**src/rtl/instr_mem_loader_pkg.sv**
```systemverilog
// Shared types and constants for the boot-time instruction memory loader.
// The CHECK state is only reached when LOADER_CHECKSUM_EN is defined.
package instr_loader_pkg;

  typedef enum logic [2:0] {
    IDLE,
    LOAD,
    WRITE,
    CHECK,
    DONE
  } loader_state_t;

  localparam int WORD_BYTES      = 4;
  localparam int WORD_ADDR_SHIFT = 2;

  function automatic logic [31:0] word_addr(input logic [31:0] idx);
    return idx << WORD_ADDR_SHIFT;
  endfunction

endpackage

```
**src/rtl/instr_mem_loader_if.sv**
```systemverilog
// Bundle of the byte-stream handshake, memory write port and status lines.
// The master side feeds bytes; the slave side is the loader itself.
interface instr_mem_loader_if #(
  parameter int LEN_W = 8
);

  logic             start;
  logic [LEN_W-1:0] len_words;
  logic [7:0]       byte_data;
  logic             byte_valid;
  logic             byte_ready;
  logic             wr_en;
  logic [31:0]      wr_addr;
  logic [31:0]      wr_data;
  logic             busy;
  logic             done;
  logic             err;
  logic             cpu_hold;

  modport master (
    output start, len_words, byte_data, byte_valid,
    input  byte_ready, wr_en, wr_addr, wr_data, busy, done, err, cpu_hold
  );

  modport slave (
    input  start, len_words, byte_data, byte_valid,
    output byte_ready, wr_en, wr_addr, wr_data, busy, done, err, cpu_hold
  );

endinterface

```
**src/rtl/instr_mem_loader_word_packer.sv**
```systemverilog
// Packs incoming bytes little-endian into a 32-bit word; byte 0 ends up in
// bits [7:0] after four shifts. word_full_o flags the fourth accepted byte.
module instr_word_packer
  import instr_loader_pkg::*;
(
  input  logic        clk_i,
  input  logic        rst_i,
  input  logic        clr_i,
  input  logic        shift_en_i,
  input  logic [7:0]  byte_i,
  output logic [31:0] word_o,
  output logic        word_full_o
);

  logic [31:0] word_q, word_d;
  logic [1:0]  byte_cnt_q, byte_cnt_d;

  always_ff @(posedge clk_i or posedge rst_i) begin
    if (rst_i) begin
      word_q     <= '0;
      byte_cnt_q <= '0;
    end else begin
      word_q     <= word_d;
      byte_cnt_q <= byte_cnt_d;
    end
  end

  // Shifting in from the top leaves the first byte in the lowest lane.
  always_comb begin
    word_d     = word_q;
    byte_cnt_d = byte_cnt_q;
    if (clr_i) begin
      word_d     = '0;
      byte_cnt_d = '0;
    end else if (shift_en_i) begin
      word_d     = {byte_i, word_q[31:8]};
      byte_cnt_d = byte_cnt_q + 2'd1;
    end
  end

  assign word_o      = word_q;
  assign word_full_o = shift_en_i && (byte_cnt_q == 2'(WORD_BYTES - 1));

endmodule

```
**src/rtl/instr_mem_loader.sv**
```systemverilog
// Boot loader: streams bytes into instruction memory words and holds the CPU
// in reset until loading ends. Define LOADER_CHECKSUM_EN for a trailing check byte.
module instr_mem_loader
  import instr_loader_pkg::*;
#(
  parameter int DEPTH = 128,
  parameter int LEN_W = 8
) (
  input logic               clk_i,
  input logic               rst_i,
  instr_mem_loader_if.slave ldr_if
);

  loader_state_t    state_q, state_d;
  logic [LEN_W-1:0] len_q, len_d;
  logic [LEN_W-1:0] word_idx_q, word_idx_d;
  logic             cpu_hold_q, cpu_hold_d;
  logic             err_q, err_d;
  logic [31:0]      word;
  logic             word_full;
  logic             xfer;
  logic             shift_en;
  logic             pack_clr;
  logic             len_ok;
  logic             last_word;

  assign xfer      = ldr_if.byte_valid && ldr_if.byte_ready;
  assign shift_en  = (state_q == LOAD) && xfer;
  assign pack_clr  = (state_q == IDLE) || (state_q == WRITE);
  assign len_ok    = (ldr_if.len_words != '0) && (int'(ldr_if.len_words) <= DEPTH);
  assign last_word = (word_idx_q + LEN_W'(1)) == len_q;

  instr_word_packer u_packer (
    .clk_i       (clk_i),
    .rst_i       (rst_i),
    .clr_i       (pack_clr),
    .shift_en_i  (shift_en),
    .byte_i      (ldr_if.byte_data),
    .word_o      (word),
    .word_full_o (word_full)
  );

  always_ff @(posedge clk_i or posedge rst_i) begin
    if (rst_i) begin
      state_q    <= IDLE;
      len_q      <= '0;
      word_idx_q <= '0;
      cpu_hold_q <= 1'b1;
      err_q      <= 1'b0;
    end else begin
      state_q    <= state_d;
      len_q      <= len_d;
      word_idx_q <= word_idx_d;
      cpu_hold_q <= cpu_hold_d;
      err_q      <= err_d;
    end
  end

  // cpu_hold drops on entry to DONE so it falls together with the done pulse.
  always_comb begin
    state_d    = state_q;
    len_d      = len_q;
    word_idx_d = word_idx_q;
    cpu_hold_d = cpu_hold_q;
    err_d      = 1'b0;
    case (state_q)
      IDLE: begin
        if (ldr_if.start) begin
          if (len_ok) begin
            len_d      = ldr_if.len_words;
            word_idx_d = '0;
            cpu_hold_d = 1'b1;
            state_d    = LOAD;
          end else begin
            err_d = 1'b1;
          end
        end
      end
      LOAD: begin
        if (word_full) state_d = WRITE;
      end
      WRITE: begin
        word_idx_d = word_idx_q + LEN_W'(1);
        if (last_word) begin
`ifdef LOADER_CHECKSUM_EN
          state_d    = CHECK;
`else
          state_d    = DONE;
          cpu_hold_d = 1'b0;
`endif
        end else begin
          state_d = LOAD;
        end
      end
`ifdef LOADER_CHECKSUM_EN
      CHECK: begin
        if (xfer) begin
          state_d    = DONE;
          cpu_hold_d = 1'b0;
        end
      end
`endif
      DONE: state_d = IDLE;
      default: state_d = IDLE;
    endcase
  end

`ifdef LOADER_CHECKSUM_EN
  logic [7:0] sum_q, sum_d;
  logic       chk_fail_q, chk_fail_d;

  always_ff @(posedge clk_i or posedge rst_i) begin
    if (rst_i) begin
      sum_q      <= '0;
      chk_fail_q <= 1'b0;
    end else begin
      sum_q      <= sum_d;
      chk_fail_q <= chk_fail_d;
    end
  end

  // Running 8-bit sum of data bytes; the check byte must bring it to zero.
  always_comb begin
    sum_d      = sum_q;
    chk_fail_d = chk_fail_q;
    if (state_q == IDLE) begin
      sum_d      = '0;
      chk_fail_d = 1'b0;
    end else if (shift_en) begin
      sum_d = sum_q + ldr_if.byte_data;
    end else if ((state_q == CHECK) && xfer) begin
      chk_fail_d = (sum_q + ldr_if.byte_data) != 8'd0;
    end
  end

  assign ldr_if.err = err_q || ((state_q == DONE) && chk_fail_q);
`else
  assign ldr_if.err = err_q;
`endif

  assign ldr_if.byte_ready = (state_q == LOAD) || (state_q == CHECK);
  assign ldr_if.busy       = (state_q == LOAD) || (state_q == WRITE) || (state_q == CHECK);
  assign ldr_if.wr_en      = (state_q == WRITE);
  assign ldr_if.wr_addr    = ldr_if.wr_en ? word_addr(32'(word_idx_q)) : '0;
  assign ldr_if.wr_data    = ldr_if.wr_en ? word : '0;
  assign ldr_if.done       = (state_q == DONE);
  assign ldr_if.cpu_hold   = cpu_hold_q;

endmodule

```
**src/flat_wrapper.sv**
```systemverilog
// flat-port wrapper written by rule: the top's interface ports become plain ports
module instr_mem_loader_flat import instr_loader_pkg::*;
#(
  parameter int DEPTH = 128,
  parameter int LEN_W = 8
)
  (clk_i, rst_i, ldr_if_start, ldr_if_len_words, ldr_if_byte_data, ldr_if_byte_valid, ldr_if_byte_ready, ldr_if_wr_en, ldr_if_wr_addr, ldr_if_wr_data, ldr_if_busy, ldr_if_done, ldr_if_err, ldr_if_cpu_hold);
  instr_mem_loader_if #(.LEN_W(LEN_W)) ldr_if_i ();
  input logic clk_i;
  input logic rst_i;
  input wire logic [$bits(ldr_if_i.start)-1:0] ldr_if_start;
  input wire logic [$bits(ldr_if_i.len_words)-1:0] ldr_if_len_words;
  input wire logic [$bits(ldr_if_i.byte_data)-1:0] ldr_if_byte_data;
  input wire logic [$bits(ldr_if_i.byte_valid)-1:0] ldr_if_byte_valid;
  output wire logic [$bits(ldr_if_i.byte_ready)-1:0] ldr_if_byte_ready;
  output wire logic [$bits(ldr_if_i.wr_en)-1:0] ldr_if_wr_en;
  output wire logic [$bits(ldr_if_i.wr_addr)-1:0] ldr_if_wr_addr;
  output wire logic [$bits(ldr_if_i.wr_data)-1:0] ldr_if_wr_data;
  output wire logic [$bits(ldr_if_i.busy)-1:0] ldr_if_busy;
  output wire logic [$bits(ldr_if_i.done)-1:0] ldr_if_done;
  output wire logic [$bits(ldr_if_i.err)-1:0] ldr_if_err;
  output wire logic [$bits(ldr_if_i.cpu_hold)-1:0] ldr_if_cpu_hold;
  assign ldr_if_i.start = ldr_if_start;
  assign ldr_if_i.len_words = ldr_if_len_words;
  assign ldr_if_i.byte_data = ldr_if_byte_data;
  assign ldr_if_i.byte_valid = ldr_if_byte_valid;
  assign ldr_if_byte_ready = ldr_if_i.byte_ready;
  assign ldr_if_wr_en = ldr_if_i.wr_en;
  assign ldr_if_wr_addr = ldr_if_i.wr_addr;
  assign ldr_if_wr_data = ldr_if_i.wr_data;
  assign ldr_if_busy = ldr_if_i.busy;
  assign ldr_if_done = ldr_if_i.done;
  assign ldr_if_err = ldr_if_i.err;
  assign ldr_if_cpu_hold = ldr_if_i.cpu_hold;
  instr_mem_loader #(.DEPTH(DEPTH), .LEN_W(LEN_W)) u_core (.clk_i(clk_i), .rst_i(rst_i), .ldr_if(ldr_if_i));
endmodule
```
**config.mk**
```make
export PLATFORM = asap7
export DESIGN_NAME = instr_mem_loader_flat
export DESIGN_NICKNAME = d
export VERILOG_FILES = /design/src/rtl/instr_mem_loader_pkg.sv /design/src/rtl/instr_mem_loader_if.sv /design/src/rtl/instr_mem_loader_word_packer.sv /design/src/rtl/instr_mem_loader.sv /design/src/flat_wrapper.sv
export SDC_FILE = /design/constraint.sdc
export NUM_CORES = 1
export LEC_CHECK = 0
export BUFFER_PORTS_ARGS = -buffer_cell BUFx2_ASAP7_75t_R
export CORE_MARGIN = 1.2
export CORE_UTILIZATION = 35
export CORNER = BC
export DETAILED_ROUTE_END_ITERATION = 10
export GPL_TIMING_DRIVEN = 0
export HOLD_SLACK_MARGIN = 12.0
export PLACE_DENSITY_LB_ADDON = 0.2
export SYNTH_ARGS = -nofsm -noshare
export SYNTH_HDL_FRONTEND = slang
export SYNTH_SLANG_ARGS = --single-unit
```
**constraint.sdc**
```tcl
# times in ps, capacitances in fF
create_clock -name clk_i -period 480 [get_ports clk_i]
set_input_delay 96 -clock clk_i [delete_from_list [all_inputs] [get_ports clk_i]]
set_output_delay 96 -clock clk_i [all_outputs]
set_load 3 [all_outputs]
```
Word level (Yosys, flattened, before mapping)
Index checks and enable logic that the tools add are counted.
{"block": "classes", "n_addsub": 2, "order_cmp": 1, "eq_ne": 10, "n_mux": 21, "n_reduce_logical": 16}
{"op": "two-way mux 32 bit", "n": 3}
{"op": "two-way mux 8 bit", "n": 2}
{"op": "one-hot mux 8 bit (2 select lines)", "n": 1}
{"op": "two-way mux 3 bit", "n": 4}
{"op": "two-way mux 10 bit", "n": 1}
{"op": "one-hot mux 3 bit (3 select lines)", "n": 1}
{"op": "AND reduction 3 bit", "n": 3}
{"op": "adder 8 x 1 -> 8 bit, second input constant", "n": 1}
{"op": "== test 8 bit", "n": 1}
{"op": "<= comparator 8 bit, second input constant", "n": 1}
{"op": "nonzero test 8 bit", "n": 1}
{"op": "== test 3 x 2 -> 1 bit, second input constant", "n": 2}
{"op": "two-way mux 1 bit", "n": 6}
{"op": "inequality test 2 bit, second input constant", "n": 3}
{"op": "logical AND 1 bit", "n": 4}
{"op": "logical OR 1 bit", "n": 4}
{"op": "two-way mux 2 bit", "n": 2}
{"op": "AND reduction 4 bit", "n": 1}
{"op": "nonzero test 2 bit", "n": 2}
{"op": "== test 3 x 1 -> 1 bit, second input constant", "n": 1}
{"op": "== test 3 bit, second input constant", "n": 1}
{"op": "logical NOT 3 bit", "n": 1}
{"op": "adder 2 x 1 -> 2 bit, second input constant", "n": 1}
{"op": "== test 2 bit, second input constant", "n": 1}
{"op": "2 further kinds", "n": 2}
{"block": "word_totals", "ff_bits": 55, "inputBits": 20, "output_inout_bits": 70, "wordCells": 57}

Depth between registers and ports, before layout
{"block": "logic_depth", "word_depth": 7, "ltp_mapped": 7, "ltp_nobuf": 6}

Modules after synthesis
From an unflattened synthesis, not the netlist that was laid out.
{"block": "hier_totals", "hier_cells": 356, "hier_area_um2": 48.551}
{"module": "instr_mem_loader", "instances": 1, "cells_per_inst": 207, "area_per_inst_um2": 25.121, "seq_area_each_um2": 7.961}
{"module": "instr_word_packer", "instances": 1, "cells_per_inst": 149, "area_per_inst_um2": 23.430, "seq_area_each_um2": 12.889}

Worst setup path before layout
OpenSTA, ideal clock, no wires.
{"block": "synth_path", "path_kind": "reg-to-output", "startpoint": "reg u_core.state_q[0]", "endpoint": "out ldr_if_wr_addr[2]", "arrival_time_ps": 154.6, "t_required_ps": 384.0, "path_slack_ps": 229.4, "stages_incl_launch_ff": 7, "n_path_buf": 2, "path_cell_list": "DFFASRHQNx1 -> NAND2x1 -> OR2x2 -> BUFx3 -> INVx2 -> BUFx3 -> AND2x2"}
{"block": "synth_between", "elab_chain_len": 2}
{"item": "start, declared", "line": "instr_mem_loader.sv:14", "text": "loader_state_t state_q, state_d;"}
{"item": "start signal, assigned", "line": "instr_mem_loader.sv:51", "text": "state_q <= state_d;"}
{"item": "== test 3 x 2 -> 1 bit", "line": "instr_mem_loader.sv:143", "text": "assign ldr_if.wr_en = (state_q == WRITE);"}
{"item": "net ldr_if_wr_en", "line": "flat_wrapper.sv:16", "text": "output wire logic [$bits(ldr_if_i.wr_en)-1:0] ldr_if_wr_en;"}
{"item": "two-way mux 10 bit", "line": "instr_mem_loader.sv:144", "text": "assign ldr_if.wr_addr = ldr_if.wr_en ? word_addr(32'(word_idx_q)) : '0;"}
{"item": "end, declared", "line": "flat_wrapper.sv:17", "text": "output wire logic [$bits(ldr_if_i.wr_addr)-1:0] ldr_if_wr_addr;"}
The timed path passes the listed nets, and every way through them passes these cells.

Worst setup path in the final report
{"block": "layout_path", "startpoint": "reg u_core.state_q[0]", "endpoint": "out ldr_if_wr_addr[2]"}
{"block": "layout_between", "elab_chain_len": 2}
{"item": "== test 3 x 2 -> 1 bit", "line": "instr_mem_loader.sv:143"}
{"item": "two-way mux 10 bit", "line": "instr_mem_loader.sv:144"}
Every way passes these cells.

==> reports/metrics.csv <==
stage,metric,value,unit
sta,finalCritPeriodShare,0.685,
place,routabilityCongestion,0.537,
worst_setup_path,crit_path_frequent_cell,BUFx3,
final_layout,stdcell_count,554,
floorplanning,placementRows,42,
route,drtPass1Iterations,2,
sta,hold_violations,0,
worst_setup_path,r2r_slack,281,ps
route,drt_iter0_markers,82,
floorplanning,ioPinCount,90,
power,p_sw,0.265,mW
global_route,grt_max_degree,33,
floorplanning,die_h,13.9,um
place,port_buffers,65,
final_layout,final_cell_mix,"100 x BUFx2, 55 x DFFASRHQNx1, 55 x TIEHIx1, 39 x OAI21x1, 38 x NOR2x1",
yosys,ys_ff_latch,55,
worst_setup_path,cp-endpoint,ldr_if_wr_addr[2],
yosys,postSynthCellCount,320,
power,swShare,0.390,
final_layout,layout_commonest_cell,BUFx2,
sta,clock_skew,3.27,ps
worst_setup_path,r2r_end,u_core.u_packer.word_o[24]$_DFFE_PP0P_,
worst_setup_path,cp.arrival,233,ps
sta,worst_slack,151,ps
clock_tree,cts-root-buf,BUFx4,
clock_tree,htreeDepth,2,
route,drt-total-wl,942,um
route,via_per_inst,5.76,
power,p_per_area,11700,mW/mm^2
final_layout,multi_input_area,20.4,um^2
sta,slew_headroom,0.722,
floorplanning,dieWidth,13.9,um
sta,drv_slew,0,
clock_tree,hold_buffers,0,
final_layout,syn_to_final_growth,25.3,%
status,outcome,finished clean,
route,ant_nets,0,
yosys,synth_area_per_cell,0.144,um^2
final_layout,nFillCells,737,
global_route,grt.busiest_layer,M2,
flow_run,drv_cap,0,
worst_setup_path,critPathMaxStageDelay,61,ps
hold_path,hold_path.class,reg2reg,
final_layout,fin_util,0.446,
yosys,synth_area_leaders,"DFFASRHQNx1 45%, OAI21x1 9.8%, NOR2x1 7.2%",
clock_tree,clock_latency,45,ps
worst_setup_path,critPathRequiredTime,384,ps
route,drc,0,
clock_tree,clk_pin_slew,23,ps
power,internal_power,0.414,mW
worst_setup_path,r2r_cells,6,
yosys,synth_top_cell_area_share,0.451,
route,vias,3191,
floorplanning,coreArea,130,um^2
global_route,grtUsagem2,0.146,
yosys,yosysWarningCount,1,
worst_setup_path,startpoint,u_core.state_q[0]$_DFFE_PP0P_,
final_layout,drive_gt1_frac,0.374,
sta,setup_viol,0,
sta,tns,0,ps
clock_tree,clkSinkCount,55,
clock_tree,cts-buffers-inserted,5,
yosys,syn_area,46.2,um^2
clock_tree,clock_path_buffers,2,
yosys,ys_seq_area_frac,0.451,
clock_tree,post-cts-setup-buffers,0,
power,vdd_drop_max,2570,uV
sta,max_freq,3.04,GHz
global_route,gr-usage-all-layers,0.0615,
power,total_leakage_power,29.3,nW
worst_setup_path,cpMaxStageDelayCell,DFFASRHQNx1,
floorplanning,dieArea,193,um^2
global_route,grt_pass1_wl,1530,um
clock_tree,cts_resized,0,
worst_setup_path,cp-start-kind,register,
sta,rsz0062_at_grt,no,
clock_tree,cts_tree,built,
place,hpwl,734,um
final_layout,final_nets,490,
global_route,gr-usage-m4,0.0202,
power,p_seq_frac,0.463,
yosys,synth_top_area_cell,DFFASRHQNx1,
final_layout,num_antenna_cells,0,
global_route,use_m3,0.112,
worst_setup_path,crit_chain,NAND2x1 -> OR2x2 -> BUFx3 -> INVx2 -> BUFx3 -> AND2x2 -> BUFx2,
global_route,grt_overflow,0,
sta,period_minus_slack,329,ps
power,pwr-share-comb,0.400,
worst_setup_path,crit_type,reg2out,
sta,holdWs,40.0,ps
worst_setup_path,worstReg2RegStart,u_core.state_q[0]$_DFFE_PP0P_,
route,post_drt_wl_per_cell,1.70,um
worst_setup_path,critPathCaptureType,output pin,
sta,tightest_slew,89.1,ps
place,dp_cells,547,
power,pwr-share-clk,0.137,
final_layout,regArea,20.8,um^2
place,place_ws,203,ps
worst_setup_path,cp_max_fo,10,
floorplanning,start_util,0.356,
yosys,synth_cell_types,37,
global_route,grt_pass1_vias,3083,
==> power by group through the flow <==
stage | combinational, mW | sequential [mW] | clock [mW]
2_1_floorplan | 0.243 | 0.311 | 0
3_3_place_gp | 0.270 | 0.321 | 0
3_5_place_dp | 0.273 | 0.320 | 0
4_1_cts | 0.274 | 0.315 | 0.0940
5_1_grt | 0.287 | 0.320 | 0.0984
6_report | 0.272 | 0.315 | 0.0927
==> logic make-up after synthesis <==
logic type             Yosys count  share of synthesized area
AO/OA/AOI/OAI                   72                      0.175
XOR/XNOR                        12                     0.0419
buffers and inverters           64                      0.105
flip-flops                      55                      0.451
other                            2                    0.00189
AND/OR/NAND/NOR                115                      0.225
==> worst min path at each step <==
stage | depth (start not counted) | endpoint | start
after floorplan | 1 | u_core.ldr_if.cpu_hold$_DFFE_PP1P_ | u_core.ldr_if.cpu_hold$_DFFE_PP1P_
after global placement | 1 | u_core.ldr_if.cpu_hold$_DFFE_PP1P_ | u_core.ldr_if.cpu_hold$_DFFE_PP1P_
after detailed placement | 1 | u_core.ldr_if.cpu_hold$_DFFE_PP1P_ | u_core.ldr_if.cpu_hold$_DFFE_PP1P_
after CTS | 1 | u_core.ldr_if.cpu_hold$_DFFE_PP1P_ | u_core.ldr_if.cpu_hold$_DFFE_PP1P_
after global routing | 1 | u_core.u_packer.word_o[12]$_DFFE_PP0P_ | u_core.u_packer.word_o[20]$_DFFE_PP0P_
final | 1 | u_core.u_packer.word_o[10]$_DFFE_PP0P_ | u_core.u_packer.word_o[18]$_DFFE_PP0P_
==> area by class of cell <==
type	instances	share of cell area
flip-flops and latches	55	0.360
tie cells	79	0.0597
multi-input cells	199	0.353
inverters	16	0.0126
plain buffers	48	0.0718
repair buffers	66	0.0874
well taps	84	0.0423
clock buffers	6	0.0118
clock inverters	1	0.00176
==> metrics by stage <==
stage | power, mW | area (um^2)
floorplan | 0.554 | 49.6
global placement | 0.591 | 56.8
detailed placement | 0.593 | 57.1
CTS | 0.683 | 57.9
global route | 0.706 | 57.9
finish | 0.679 | 57.9
==> routing by layer <==
layer / part of all wire / vias up / wire, um
M5: 0.052 / 0 / 49
M4: 0.074 / 48 / 70
M7: 0 / - / 0
M2: 0.43 / 1730 / 408
M6: 0 / 0 / 0
M1: - / 1247 / -
M3: 0.44 / 166 / 413
==> synthesized netlist by cell type (all sizes together) <==
cell type and count:
OR2 3, INV 16, XOR2 4, OA22 1, AND4 3, OR4 3
XNOR2 8, OR5 1, BUF 48, AO21 6, AOI21 1, DFFASRHQN 55
AND3 6, AOI211 1, TIELO 1, NAND2 13, NAND3 1, NOR2 38
AO221 2, NOR3 1, TIEHI 1, OA21 21, OAI21 39, OR3 34
AND2 12, AOI22 1
==> critical path, delay by kind of cell (launching register included) <==
kind	cells	cell delay, ps
DFF	1	61
and+or+nand+nor	3	58
buffers and inverters	4	65
==> state kept, by name (all words and copies together) (netlist names) <==
signal	flops
u_core.ldr_if.err	1
u_core.ldr_if.cpu_hold	1
u_core.u_packer.word_o	32
u_core.len_q	8
u_core.u_packer.byte_cnt_q	2
u_core.word_idx_q	8
u_core.state_q	3
No activity file was read; power rests on OpenSTA's default activity.
